==> config.mk <==
export PLATFORM = ihp-sg13g2
export DESIGN_NAME = bsg_hardfloat_fpu_arbiter
export DESIGN_NICKNAME = d
export VERILOG_FILES = /design/src/rtl/bsg_hardfloat_fpu_arbiter.sv
export SDC_FILE = /design/constraint.sdc
export NUM_CORES = 1
export LEC_CHECK = 0
export BUFFER_PORTS_ARGS = -buffer_cell sg13g2_buf_2
export CORE_AREA = 18 18 379 382
export CTS_CLUSTER_SIZE = 4
export DETAILED_ROUTE_END_ITERATION = 10
export DIE_AREA = 0 0 397 400
export GPL_TIMING_DRIVEN = 0
export PLACE_DENSITY = 0.6
export SLEW_MARGIN = 20
export SYNTH_ARGS = -nofsm -noshare
export SYNTH_HDL_FRONTEND = slang
export SYNTH_SLANG_ARGS = --single-unit
==> constraint.sdc <==
create_clock -name clk_i -period 2.9 [get_ports clk_i]
set_clock_uncertainty 0.2 [all_clocks]
set_input_delay 0.29 -clock clk_i [delete_from_list [all_inputs] [get_ports clk_i]]
set_output_delay 0.29 -clock clk_i [all_outputs]
set_load 0.05 [all_outputs]
==> src/rtl/bsg_hardfloat_fpu_arbiter.sv <==
// bsg_hardfloat_fpu_arbiter: round-robin sharing of one FPU among num_req_p requesters.
// Ports: clk_i/reset_i clock and synchronous reset; v_i/ready_o per-requester handshake
// carrying a_i/b_i/c_i/op_i/ipr_i/opr_i/rm_i; fpu_*_o operand bus to the FPU and
// fpu_data_i/fpu_eflags_i result from it; v_o/data_o/eflags_o/id_o show the response
// FIFO head, which yumi_i pops.
package bsg_hardfloat_pkg;
    localparam int dword_width_gp = 64;
    typedef enum logic [3:0] {
        e_op_add, e_op_sub, e_op_mul, e_op_fma, e_op_div,
        e_op_sqrt, e_op_min, e_op_max, e_op_cmp, e_op_cvt
    } bsg_fp_op_e;
    typedef enum logic [0:0] {e_pr_single, e_pr_double} bsg_fp_pr_e;
    typedef enum logic [2:0] {e_rm_rne, e_rm_rtz, e_rm_rdn, e_rm_rup, e_rm_rmm} bsg_fp_rm_e;
    typedef struct packed {
        logic nv;
        logic dz;
        logic of;
        logic uf;
        logic nx;
    } bsg_fp_eflags_s;
endpackage

module bsg_hardfloat_fpu_arbiter
    import bsg_hardfloat_pkg::*;
#(
    parameter int num_req_p = 4,
    parameter int latency_p = 2,
    parameter int fifo_els_p = latency_p + 1,
    localparam int id_width_lp = $clog2(num_req_p)
) (
    input  logic                                      clk_i,
    input  logic                                      reset_i,
    input  logic [num_req_p-1:0]                      v_i,
    input  logic [num_req_p-1:0][dword_width_gp-1:0]  a_i,
    input  logic [num_req_p-1:0][dword_width_gp-1:0]  b_i,
    input  logic [num_req_p-1:0][dword_width_gp-1:0]  c_i,
    input  bsg_fp_op_e [num_req_p-1:0]                op_i,
    input  bsg_fp_pr_e [num_req_p-1:0]                ipr_i,
    input  bsg_fp_pr_e [num_req_p-1:0]                opr_i,
    input  bsg_fp_rm_e [num_req_p-1:0]                rm_i,
    output logic [num_req_p-1:0]                      ready_o,
    output logic [dword_width_gp-1:0]                 fpu_a_o,
    output logic [dword_width_gp-1:0]                 fpu_b_o,
    output logic [dword_width_gp-1:0]                 fpu_c_o,
    output bsg_fp_op_e                                fpu_op_o,
    output bsg_fp_pr_e                                fpu_ipr_o,
    output bsg_fp_pr_e                                fpu_opr_o,
    output bsg_fp_rm_e                                fpu_rm_o,
    input  logic [dword_width_gp-1:0]                 fpu_data_i,
    input  bsg_fp_eflags_s                            fpu_eflags_i,
    output logic                                      v_o,
    output logic [dword_width_gp-1:0]                 data_o,
    output bsg_fp_eflags_s                            eflags_o,
    output logic [id_width_lp-1:0]                    id_o,
    input  logic                                      yumi_i
);
    localparam int cw_lp = $clog2(fifo_els_p + 1);
    localparam int pw_lp = (fifo_els_p > 1) ? $clog2(fifo_els_p) : 1;

    logic [id_width_lp-1:0] ptr_r, w, idx;
    logic [cw_lp-1:0] credits_r, count_r;
    logic [pw_lp-1:0] rptr_r, wptr_r;
    logic found, gnt, wr;
    logic [latency_p:0] dv;
    logic [latency_p:0][id_width_lp-1:0] did;
    logic [dword_width_gp-1:0] mem_data [fifo_els_p];
    bsg_fp_eflags_s mem_flags [fifo_els_p];
    logic [id_width_lp-1:0] mem_id [fifo_els_p];

    function automatic logic [pw_lp-1:0] nxt(input logic [pw_lp-1:0] p);
        return (p == pw_lp'(fifo_els_p - 1)) ? '0 : p + 1'b1;
    endfunction

    // Scanning from the farthest offset down lets the nearest valid requester after ptr_r win.
    always_comb begin
        found = 1'b0;
        w = '0;
        idx = '0;
        for (int i = num_req_p - 1; i >= 0; i--) begin
            idx = id_width_lp'((int'(ptr_r) + i) % num_req_p);
            if (v_i[idx]) begin
                found = 1'b1;
                w = idx;
            end
        end
    end

    assign gnt = found & ~reset_i & (credits_r != '0);
    assign ready_o = gnt ? num_req_p'(1) << w : '0;
    assign fpu_a_o = gnt ? a_i[w] : '0;
    assign fpu_b_o = gnt ? b_i[w] : '0;
    assign fpu_c_o = gnt ? c_i[w] : '0;
    assign fpu_op_o = gnt ? op_i[w] : bsg_fp_op_e'('0);
    assign fpu_ipr_o = gnt ? ipr_i[w] : bsg_fp_pr_e'('0);
    assign fpu_opr_o = gnt ? opr_i[w] : bsg_fp_pr_e'('0);
    assign fpu_rm_o = gnt ? rm_i[w] : bsg_fp_rm_e'('0);

    // Stage 0 is the grant itself, so latency_p=0 writes the FIFO in the issue cycle.
    assign dv[0] = gnt;
    assign did[0] = w;
    for (genvar s = 0; s < latency_p; s++) begin : g_dly
        always_ff @(posedge clk_i) begin
            dv[s+1] <= reset_i ? 1'b0 : dv[s];
            did[s+1] <= did[s];
        end
    end
    assign wr = dv[latency_p];

    always_ff @(posedge clk_i) begin
        if (reset_i) begin
            ptr_r <= '0;
            credits_r <= cw_lp'(fifo_els_p);
            count_r <= '0;
            rptr_r <= '0;
            wptr_r <= '0;
        end else begin
            if (gnt) ptr_r <= (w == id_width_lp'(num_req_p - 1)) ? '0 : w + 1'b1;
            credits_r <= credits_r - cw_lp'(gnt) + cw_lp'(yumi_i);
            count_r <= count_r + cw_lp'(wr) - cw_lp'(yumi_i);
            if (wr) wptr_r <= nxt(wptr_r);
            if (yumi_i) rptr_r <= nxt(rptr_r);
        end
    end

    always_ff @(posedge clk_i) begin
        if (wr) begin
            mem_data[wptr_r] <= fpu_data_i;
            mem_flags[wptr_r] <= fpu_eflags_i;
            mem_id[wptr_r] <= did[latency_p];
        end
    end

    assign v_o = count_r != '0;
    assign data_o = mem_data[rptr_r];
    assign eflags_o = mem_flags[rptr_r];
    assign id_o = mem_id[rptr_r];
endmodule
==> results of run 1 <==
metrics by stage:
stage | hold slack [ps] | util | worst slack, ps | TNS (ps)
after floorplan | -16.4 | - | 879 | 0
after global placement | -12.1 | 0.339 | 436 | 0
after detailed placement | -11.9 | 0.352 | -574 | -35500
after CTS | 42.7 | 0.390 | 3.02 | 0
after global routing | 60.4 | 0.391 | 0.0639 | 0
final | 58.3 | 0.391 | 90.1 | 0
repair_timing:
item | 4_1_cts | 5_1_grt
pin swaps | 6 | 13
hold buffers | 72 | 0
setup buffers | 0 | 2
setup endpoints to repair | 189 | 47
resized for setup | 37 | 25
hold endpoints to repair | 192 | 0
worst max path at each step:
stage,start,end,cells past startpoint
finish,ptr_r[1]$_SDFFE_PP0P_,fpu_a_o[49],14
floorplan,v_i[2],ready_o[2],8
detailed placement,reset_i,fpu_c_o[52],13
CTS,ptr_r[1]$_SDFFE_PP0P_,fpu_b_o[6],13
global route,ptr_r[1]$_SDFFE_PP0P_,fpu_b_o[44],14
global placement,v_i[2],fpu_rm_o[2],9
logic make-up after synthesis:
| group | count (synthesis) |
|---|---|
| buf+inv | 462 |
| other cells | 1 |
| compound gates | 766 |
| simple gates | 393 |
| xor+xnor | 4 |
| flops | 231 |
| mux | 214 |
sequential cells by signal (all words and copies together), names as in the netlist, named ones only:
name,cells
mem_id,6
mem_flags,15
did,4
wr,1
ptr_r,2
wptr_r,2
mem_data,192
credits_r,2
dv,1
rptr_r,2
count_r,2
layout make-up:
class / instances / area, um^2 / area share
Multi-Input combinational cell: 1377 / 15500 / 0.303
Timing Repair Buffer: 1456 / 13500 / 0.264
Sequential cell: 231 / 11300 / 0.221
Buffer: 251 / 4330 / 0.0847
Clock buffer: 81 / 3670 / 0.0718
Tie cell: 231 / 1680 / 0.0328
Inverter: 211 / 1150 / 0.0225
Clock inverter: 1 / 5.44 / 0.000106
layer usage:
layer	GRT usage	vias to the layer above
Metal5	0.00348	-
Metal1	-	11200
Metal3	0.255	1900
Metal4	0.0335	144
Metal2	0.314	11800
Yosys cell counts (all sizes together):
master    n  area [um^2]
nand3     1         9.07
a221oi    4         58.1
xnor2     4         58.1
nor2      9         65.3
nor4    202         2200
tiehi     1         7.26
nand4     2         21.8
mux2    214         3880
nand3b    3         38.1
inv     211         1150
nand2    78          566
o21ai   279         2530
buf     251         4330
nor2b    78          711
and2      4         36.3
a21o      1         12.7
or4       2         30.8
a22oi   404         4380
nand2b    6         65.3
or2       4         38.1
dfrbpq  231        11300
nor3      4         36.3
a21oi    78          708
worst reg2reg max path: stages, from the launching register on:
cell,delay (ps)
dfrbpq_1,170
buf_2,90
inv_1,90
nor3_1,120
buf_2,120
buf_1,290
buf_2,210
buf_1,290
mux2_1,230
power by group:
part | switching, mW | internal (mW)
Sequential | 0.256 | 5.29
Clock | 1.41 | 4.04
Combinational | 3.06 | 1.91
Total | 4.73 | 11.2
==> metrics, run 1 <==
run status=complete, but fails checks; failing checks=max-fanout violations; worst slew pin tran=449 ps; Layout fillers=8,351; Non-Filler Instances=3,839; hold endpoint=wr$_SDFF_PP0_; Avg Vias per Cell=6.52; Starting Density=0.247; WHS Path Cells=1; min-delay worst type=reg2reg; final wirelength=192,000 um; H-tree depth=4; WL/cell=50.0 um; reg2reg setup slack=980 ps; Ys Warns=1; synthesized area=32,300 um^2; grt total ovfl=0; DRC=0; buffers added on ports=1,150; max-fanout violation count=1; leakage dissipation=5390 nW; Die Footprint=159,000 um^2; CTS clk-pin slew, worst paths=20 ps; Final GP Congestion=0.839; largest family of logic cells by synthesized area=compound AO/OA/AOI/OAI gates; nature of the critical path startpoint=flip-flop; cell family with most CP delay=buffers and inverters; largest net degree at the start of global routing=17; maximum clock rate=0.356 GHz; sequential area share after synthesis=0.351; Die Y=400 um; leading cell type in the layout, fill and taps excluded=buf_2; clock root buffer=buf_16; Rel. slew slack=0.821; Worst EP required=2410 ps; initial DRC count=3,073; slowest stage cell, crit path=o21ai_1; xor-xnor portion of the synthesized cell area=0.00180; Worst Path Buf+Inv=9; critical path type=reg2out; Max IR drop VDD=6.19 mV; Reg2Reg Depth=8; DRT Pass-1 Iters=5; Worst R2R Start=wr$_SDFF_PP0_; DPL Wire Length=170,000 um; first-pass GRT wire length=247,000 um; Mapped Cells=2,071; Tcrit/Tclk final=0.969; Worst EP arrival=2320 ps; CTS Sinks=231; Max Cap Violations=0; min Tclk post-route=2810 ps; post-route ant nets=0; total core area=131,000 um^2; CTS tree=done; FF+latch count, synth=231; DRT Metal2 WL=77,300 um; area grow syn2layout=58.6%; Pwr Total=16.0 mW; n_diodes=0; max-slew violations=0; Clk Latency, worst-skew pair=300 ps; ratio of cells with drive above 1 in the final layout=0.386; antenna violations before repair=4; FF-to-FF End=mem_data[0][59]$_DFFE_PP_; worst-path cell chain=buf_8 > buf_2 > nand2_1 > a221oi_1 > buf_4 > buf_1 > buf_16 > buf_4 > buf_2 > buf_1 > nor4_1 > a22oi_1 > o21ai_1 > buf_2; CP max stage delay=230 ps; Final Hold Viols=0; RSZ-0062 raised after global routing=no; vias in the first global route=24,400; CP Capture Type=output port; Metal3 wire length=89,800 um; Max Fanout on Critical Path=8; Final setup viols=0; num tapcells=0; most frequent cells in the layout=buf_2, a22oi_1, o21ai_1; Max Used Layer=Metal5; Crit path top cell by count=buf_2; Simple-Gate Fraction of Synth Area=0.118; NumNets Final=4,714; TritonCTS buffer count=75; design area=51,200 um^2; Ports=1,157; Max clock buf depth=3; width of the chip=397 um; Metal4 WL=22,700 um; Pwr per Cell Area=312 nW/um^2; Total GRT Usage=0.149; placed cells=3,681; hold path startpoint=dv[1]$_SDFF_PP0_; Yosys cell types=32; Compound-Gate Fraction of Synth Area=0.238; Post-Syn Area per Cell=15.6 um^2; mux contribution to synthesized area=0.120; row count=96; Cell Area, Placed=46,000 um^2; Vias=25,000
Note: power is estimated with default switching activity, not from simulation.
==> inputs of run 2 (changes only) <==
--- a/config.mk
+++ b/config.mk
@@ -5,13 +5,15 @@
 export SDC_FILE = /design/constraint.sdc
 export NUM_CORES = 1
 export LEC_CHECK = 0
+export ABC_AREA = 1
 export BUFFER_PORTS_ARGS = -buffer_cell sg13g2_buf_2
-export CORE_AREA = 18 18 379 382
+export CORE_AREA = 18 18 381 384
+export CTS_CLUSTER_DIAMETER = 60
 export CTS_CLUSTER_SIZE = 4
 export DETAILED_ROUTE_END_ITERATION = 10
-export DIE_AREA = 0 0 397 400
+export DIE_AREA = 0 0 399 402
 export GPL_TIMING_DRIVEN = 0
-export PLACE_DENSITY = 0.6
+export PLACE_DENSITY = 0.64
 export SLEW_MARGIN = 20
 export SYNTH_ARGS = -nofsm -noshare
 export SYNTH_HDL_FRONTEND = slang
==> run 2 against run 1 <==
Effect of this change:
- the flow still finishes with violations (max-fanout violations)
- critical path depth is 7 higher
- final cell count is 25% higher
- fmax is 0.89% higher
- synthesized cell count is 45% higher
- register-to-register slack worse by 90 ps
- clock-buffer cell count stayed put
- die area is 1.0% higher
- total power is 74% higher
- core utilization is 4.6 points higher
- combinational power grew to 3.3 times the previous value
- area after synthesis is 14% higher
- critical endpoint is now fpu_c_o[63]
==> metrics, run 2 <==
storage element area=11,300 um^2 (about the same); sequential power share=0.216 (-0.131); width of the chip=399 um (+0.50%); vias in the first global route=28,500 (+17%); DRT Pass-1 Iters=6 (+1); CTS tree=done; sw power=12.2 mW (+160%); Total GRT Usage=0.165 (+0.0155); FF+latch count, synth=231 (unchanged); Sw Share=0.438 (+0.142); biggest regs=mem_data (192), mem_flags (15), mem_id (6); dominant cell type by area after synthesis=dfrbpq_1; min-delay worst type=reg2reg; first-pass GRT wire length=276,000 um (+12%); critical path type=reg2out; antenna violations before repair=1 (-3); P_int=15.6 mW (+39%); DRT Metal2 WL=87,200 um (+13%); Die Footprint=160,000 um^2 (+1.0%); CP max stage delay=200 ps (-30 ps); cell family with most CP delay=buffers and inverters; Yosys cell types=31 (-3.1%); Final setup viols=0 (unchanged); slowest stage cell, crit path=dfrbpq_2; DPL Wire Length=188,000 um (+11%); run status=complete, but fails checks; Mapped Cells=3,004 (+45%); Simple-Gate Fraction of Synth Area=0.474 (+0.356); Compound-Gate Fraction of Synth Area=0.0941 (-0.144); leakage dissipation=5040 nW (-6.4%); Final GP Congestion=0.767 (-8.6%); nature of the critical path startpoint=flip-flop; post-route ant nets=0 (unchanged); worst-path cell chain=buf_16 > xnor2_1 > nand2_2 > buf_1 > nand2_2 > nand2_2 > nand2_2 > nand2_2 > buf_8 > nand2_2 > buf_16 > nor2_2 > buf_8 > buf_1 > buf_8 > buf_2 > nand2_1 > nand2_1 > nor2_1 > nor2b_1 > buf_2; Max clock buf depth=3 (unchanged); n_diodes=0 (unchanged); Tcrit/Tclk final=0.960 (-0.00853); CTS Sinks=231 (unchanged); Pwr Total=27.8 mW (+74%); top post-synthesis cells by count=nand2_1, nand3_1, dfrbpq_1, o21ai_1, nor2_1; Comb power frac=0.588 (+0.277); NumNets Final=5,676 (+20%); top cell type's share of synthesized area=0.309 (-0.0422); Metal4 WL=23,900 um (+5.2%); initial DRC count=3,559 (+16%); Max IR drop VDD=25.2 mV (+310%); Rel. slew slack=0.878 (+0.0569); Final Hold Viols=0 (unchanged); hold_ws=2.46 ps (-55.8 ps); largest net degree at the start of global routing=17 (unchanged); clock root buffer=buf_16; ratio of cells with drive above 1 in the final layout=0.424 (+0.0382); most frequent cells in the layout=buf_2, nand2_1, nand3_1; xor-xnor portion of the synthesized cell area=0.00198 (+0.000179); largest family of logic cells by synthesized area=simple AND/OR/NAND/NOR gates; num tapcells=0 (unchanged); worst slew pin tran=307 ps (-143 ps); Vias=29,700 (+18%); top post-synthesis cells by area=dfrbpq_1, nand2_1, nand3_1, nor2b_2, nand4_1; mux contribution to synthesized area=0 (-0.120); max-fanout violation count=1 (unchanged); TritonCTS buffer count=76 (+1.3%); Post-Syn Area per Cell=12.2 um^2 (-22%); Layout fillers=8,471 (+1.4%); Top FF cell, synth=dfrbpq_1; final wirelength=214,000 um (+11%); most frequent cell after synthesis=nand2_1; max-slew violations=0 (unchanged); Largest register FFs=192 (unchanged); Max Cap Violations=0 (unchanged); sequential area share after synthesis=0.309 (-0.0422); Die Y=402 um (+0.50%); row count=96 (unchanged); Clk pwr share=0.196 (-0.145); failing checks=max-fanout violations; Max Fanout on Critical Path=8 (unchanged); Layout Utilization=0.437 (+0.0462); min Tclk post-route=2790 ps (-24.7 ps); H-tree depth=4 (unchanged); WL/cell=44.5 um (-11%); grt total ovfl=0 (unchanged); Starting Density=0.279 (+0.0321); maximum clock rate=0.359 GHz (+0.89%); Clk Latency, worst-skew pair=300 ps (about the same); Top reg by flops=mem_data; synthesized area=36,700 um^2 (+14%); Pwr per Cell Area=484 nW/um^2 (+55%); Worst EP arrival=2300 ps (-20 ps); CTS clk-pin slew, worst paths=20 ps (about the same); multi-input logic area=21,300 um^2 (+37%); Metal3 wire length=98,200 um (+9.4%); buffers added on ports=1,154 (+0.35%); Worst EP required=2410 ps (about the same); area grow syn2layout=56.9%; leading cell type in the layout, fill and taps excluded=buf_2; DRC=0 (unchanged); Worst Path Buf+Inv=9 (unchanged); total core area=132,000 um^2 (+0.53%); Crit path top cell by count=nand2_2; Ports=1,157 (unchanged); CP Capture Type=output port; Ys Warns=1 (unchanged); Avg Vias per Cell=6.18 (-5.3%); Sum Neg Setup Slack=0 ps (unchanged)
## run 2: cell types whose count changed after synthesis, sizes merged, moves of 63 or more
cell and change:
nand2 +837, nand3 +405, a22oi -333, mux2 -214, nor2 +211, nor4 -202
nand4 +199, nor2b +125, o21ai -63
## run 2: kinds of logic (layout without fill, tap and decap cells)
group,after synthesis,after routing
flops,231,231
simple gates,1956,1956
xor+xnor,5,5
compound gates,366,366
other cells,1,231
buf+inv,445,2013
## run 2: metrics by stage
step	instance area [um^2]	cells	worst slack [ps]
after floorplan	38300	3234	886
after global placement	48800	4388	269
after global routing	57500	4802	-10.8
after detailed placement	50800	4665	-1030
after CTS	56600	4795	2.14
final	57500	4802	115
## run 2: per-layer routing
layer / up-vias / GRT usage / share of wire
Metal5: - / 0.00738 / 0.020
Metal1: 13500 / - / -
Metal4: 203 / 0.0306 / 0.11
Metal3: 2112 / 0.280 / 0.46
Metal2: 13900 / 0.350 / 0.41
## run 2: path summary, 6_finish.rpt
kind,startpoint,end,slack (ps),depth (start not counted)
max,ptr_r[0]$_SDFFE_PP0P_,fpu_c_o[63],110,21
max reg2reg,wr$_SDFF_PP0_,mem_data[0][8]$_DFFE_PP_,890,9
min,did[3]$_DFF_P_,did[5]$_DFF_P_,2,0
min reg2reg,did[3]$_DFF_P_,did[5]$_DFF_P_,2,0
## run 2: cell type report
class | instances | area share
Buffer | 284 | 0.0620
Clock buffer | 81 | 0.0639
Clock inverter | 3 | 0.000347
Inverter | 158 | 0.0153
Multi-Input combinational cell | 2327 | 0.370
Sequential cell | 231 | 0.197
Tie cell | 231 | 0.0291
Timing Repair Buffer | 1487 | 0.262
## run 2: worst reg2reg max path, delay by kind of cell, from the launching register on
family,cells,stage delay [ps]
AOI/OAI and AO/OA,1,120
buffers and inverters,6,1260
DFF,1,190
and+or+nand+nor,2,100
## run 2: what timing repair did
| item | in CTS | in global routing |
|---|---|---|
| setup buffers | 4 | 9 |
| hold endpoints to repair | 94 | 0 |
| setup endpoints to repair | 206 | 198 |
| resized for setup | 287 | 194 |
| cloned | 0 | 0 |
| hold buffers | 43 | 0 |
| pin swaps | 36 | 33 |
## run 2: power groups by stage
stage,Clock [mW],Combinational (mW),Sequential (mW)
5_1_grt,5.61,17.1,6.07
6_report,5.45,16.4,6.00
3_5_place_dp,0,14.6,6.01
3_3_place_gp,0,13.7,5.98
2_1_floorplan,0,8.88,5.92
4_1_cts,5.45,15.4,6.00
==> inputs of run 3 (changes only) <==
--- a/config.mk
+++ b/config.mk
@@ -7,14 +7,14 @@
 export LEC_CHECK = 0
 export ABC_AREA = 1
 export BUFFER_PORTS_ARGS = -buffer_cell sg13g2_buf_2
-export CORE_AREA = 18 18 381 384
+export CORE_AREA = 18 18 373 376
 export CTS_CLUSTER_DIAMETER = 60
 export CTS_CLUSTER_SIZE = 4
 export DETAILED_ROUTE_END_ITERATION = 10
-export DIE_AREA = 0 0 399 402
+export DIE_AREA = 0 0 391 394
 export GPL_TIMING_DRIVEN = 0
-export PLACE_DENSITY = 0.64
-export SLEW_MARGIN = 20
+export PLACE_DENSITY = 0.65
+export SLEW_MARGIN = 10
 export SYNTH_ARGS = -nofsm -noshare
 export SYNTH_HDL_FRONTEND = slang
 export SYNTH_SLANG_ARGS = --single-unit
==> run 3 against run 2 <==
Effect of this change:
- the flow still finishes with violations (max-fanout violations)
- worst hold slack improved by 19 ps
- setup slack got worse by 73 ps
- design area increased by 0.34%
- critical path depth decreased by 1
- fmax decreased by 2.6%
- wire length increased by 0.76%
- sequential power about the same
- via count increased by 0.60%
- clock power about the same
- sequential share of layout area decreased by 0.067 points
==> metrics, run 3 (synthesis results as in run 2) <==
FF-to-FF End=wptr_r[0]$_SDFFE_PP0P_; Final GP Congestion=0.775 (+1.1%); worst slew pin tran=346 ps (+39.0 ps); largest net degree at the start of global routing=17 (unchanged); CP Capture Type=output port; leakage dissipation=4710 nW (-6.5%); Worst EP required=2410 ps (about the same); max-fanout violation count=1 (unchanged); Non-Filler Instances=4,815 (+0.27%); Ports=1,157 (unchanged); Worst EP arrival=2370 ps (+70 ps); DPL Wire Length=188,000 um (+0.24%); Clk Latency, worst-skew pair=300 ps (about the same); post-route ant nets=0 (unchanged); GRT busiest layer=Metal2; Top reg by flops=mem_data; CTS Sinks=231 (unchanged); reg2reg setup slack=760 ps (-130 ps); worst-path cell chain=buf_16 > buf_16 > inv_8 > nand2_2 > nand2_2 > nand2_2 > buf_1 > o21ai_1 > nor2_2 > buf_8 > buf_8 > buf_8 > buf_4 > buf_4 > buf_4 > nand4_1 > nand2_2 > nor2_2 > nor2b_2 > buf_2; Pwr Total=27.7 mW (-0.25%); ratio of cells with drive above 1 in the final layout=0.419 (-0.00533); Die Y=394 um (-2.0%); grt total ovfl=0 (unchanged); run status=complete, but fails checks; Total GRT Usage=0.174 (+0.00881); hold endpoint=mem_data[1][61]$_DFFE_PP_; Final Hold Viols=0 (unchanged); hold_ws=21.4 ps (+18.9 ps); buffers added on ports=1,154 (unchanged); Starting Density=0.291 (+0.0121); area grow syn2layout=57.4%; num tapcells=0 (unchanged); first-pass GRT wire length=279,000 um (+1.1%); CP max stage delay=190 ps (about the same); placed cells=4,665 (unchanged); cell family with most CP delay=buffers and inverters; TritonCTS buffer count=76 (unchanged); H-tree depth=4 (unchanged); leading cell type in the layout, fill and taps excluded=buf_2; Max Cap Violations=0 (unchanged); Largest register FFs=192 (unchanged); Worst Path Buf+Inv=11 (+2); hold path startpoint=fpu_data_i[61]; row count=94 (-2.1%); critical path type=reg2out; Max Fanout on Critical Path=8 (unchanged); WHS Path Cells=3 (+3); failing checks=max-fanout violations; WL/cell=44.7 um (+0.49%); Avg Vias per Cell=6.20 (+0.33%); initial DRC count=3,278 (-7.9%); CTS clk-pin slew, worst paths=20 ps (about the same); DRT Pass-1 Iters=5 (-1); Crit path top cell by count=nand2_2; Die Footprint=154,000 um^2 (-4.0%); Worst R2R Start=wr$_SDFF_PP0_; antenna violations before repair=8 (+7); DRC=0 (unchanged); biggest regs=mem_data (192), mem_flags (15), mem_id (6); final wirelength=215,000 um (+0.76%); GR Util Metal4=0.0355 (+0.00491); vias in the first global route=28,900 (+1.3%); Metal2 Use GR=0.364 (+0.0139); width of the chip=391 um (-2.0%); clock root buffer=buf_16; maximum clock rate=0.350 GHz (-2.6%); most frequent cells in the layout=buf_2, nand2_1, nand3_1; max-slew violations=0 (unchanged); Max clock buf depth=3 (unchanged); min-delay worst type=in2reg; CTS tree=done; Max IR drop VDD=15.3 mV (-39%); min Tclk post-route=2860 ps (+73.1 ps); grt Metal3 use=0.290 (+0.0101); total core area=126,000 um^2 (-4.2%); NumNets Final=5,687 (+0.19%); Pwr per Cell Area=481 nW/um^2 (-0.59%); Rel. slew slack=0.862 (-0.0156); slowest stage cell, crit path=dfrbpq_2; Final setup viols=0 (unchanged); Reg2Reg Depth=9 (unchanged); nature of the critical path startpoint=flip-flop; Vias=29,900 (+0.60%); Tcrit/Tclk final=0.986 (+0.0252); Layout Utilization=0.458 (+0.0205)
## run 3: cell count changes in the layout (fill, tap and decap cells not counted), sizes merged
cell,change
antennanp,+2
dlygate4sd3,+15
buf,-4
## run 3: worst max path at each step
stage	start	end	cells after the start
2_1_floorplan	ptr_r[0]$_SDFFE_PP0P_	fpu_op_o[2]	19
3_3_place_gp	v_i[0]	fpu_a_o[13]	15
3_5_place_dp	ptr_r[0]$_SDFFE_PP0P_	fpu_a_o[11]	22
4_1_cts	ptr_r[0]$_SDFFE_PP0P_	fpu_b_o[47]	19
5_1_grt	ptr_r[0]$_SDFFE_PP0P_	fpu_c_o[59]	20
6_report	ptr_r[0]$_SDFFE_PP0P_	fpu_b_o[4]	20
## run 3: cell type report
class,instances,area (um^2)
inverters,158,887
diodes,2,10.9
plain buffers,286,3630
clock buffers,81,3670
fillers,7923,68300
tie cells,231,1680
multi-input cells,2327,21300
flip-flops and latches,231,11300
repair buffers,1496,15200
clock inverters,3,20.0
## run 3: timing repair
| item | 4_1_cts | 5_1_grt |
|---|---|---|
| gates resized for setup | 278 | 182 |
| hold buffers | 58 | 0 |
| setup buffers | 2 | 5 |
| endpoints found under the setup margin | 205 | 197 |
| hold endpoints to repair | 132 | 0 |
| pin swaps | 28 | 38 |
## run 3: worst register-to-register path: cells and delay by family (launching register included)
family / cells / stage delay (ps)
buffers and inverters: 6 / 1380
flip-flops: 1 / 190
AND/OR/NAND/NOR: 2 / 90
AO/OA/AOI/OAI: 1 / 120
## run 3: stage by stage
step                      setup WS (ps)  setup TNS (ps)  cell area (um^2)
final                              41.7               0             57700
after global routing              -7.01           -20.2             57700
after CTS                         0.819               0             56700
after detailed placement          -1050         -133830             50800
after global placement              332               0             48800
after floorplan                     886               0             38300
## run 3: power by group
part	internal (mW)	total [mW]	switching (mW)
registers	5.66	6.00	0.341
clock network	4.04	5.47	1.43
logic	5.90	16.3	10.4
total	15.6	27.7	12.1
## run 3: layer usage
metal	routed length, um	part of all wire
Metal2	87000	0.40
Metal5	6020	0.028
Metal3	98400	0.46
Metal4	23800	0.11
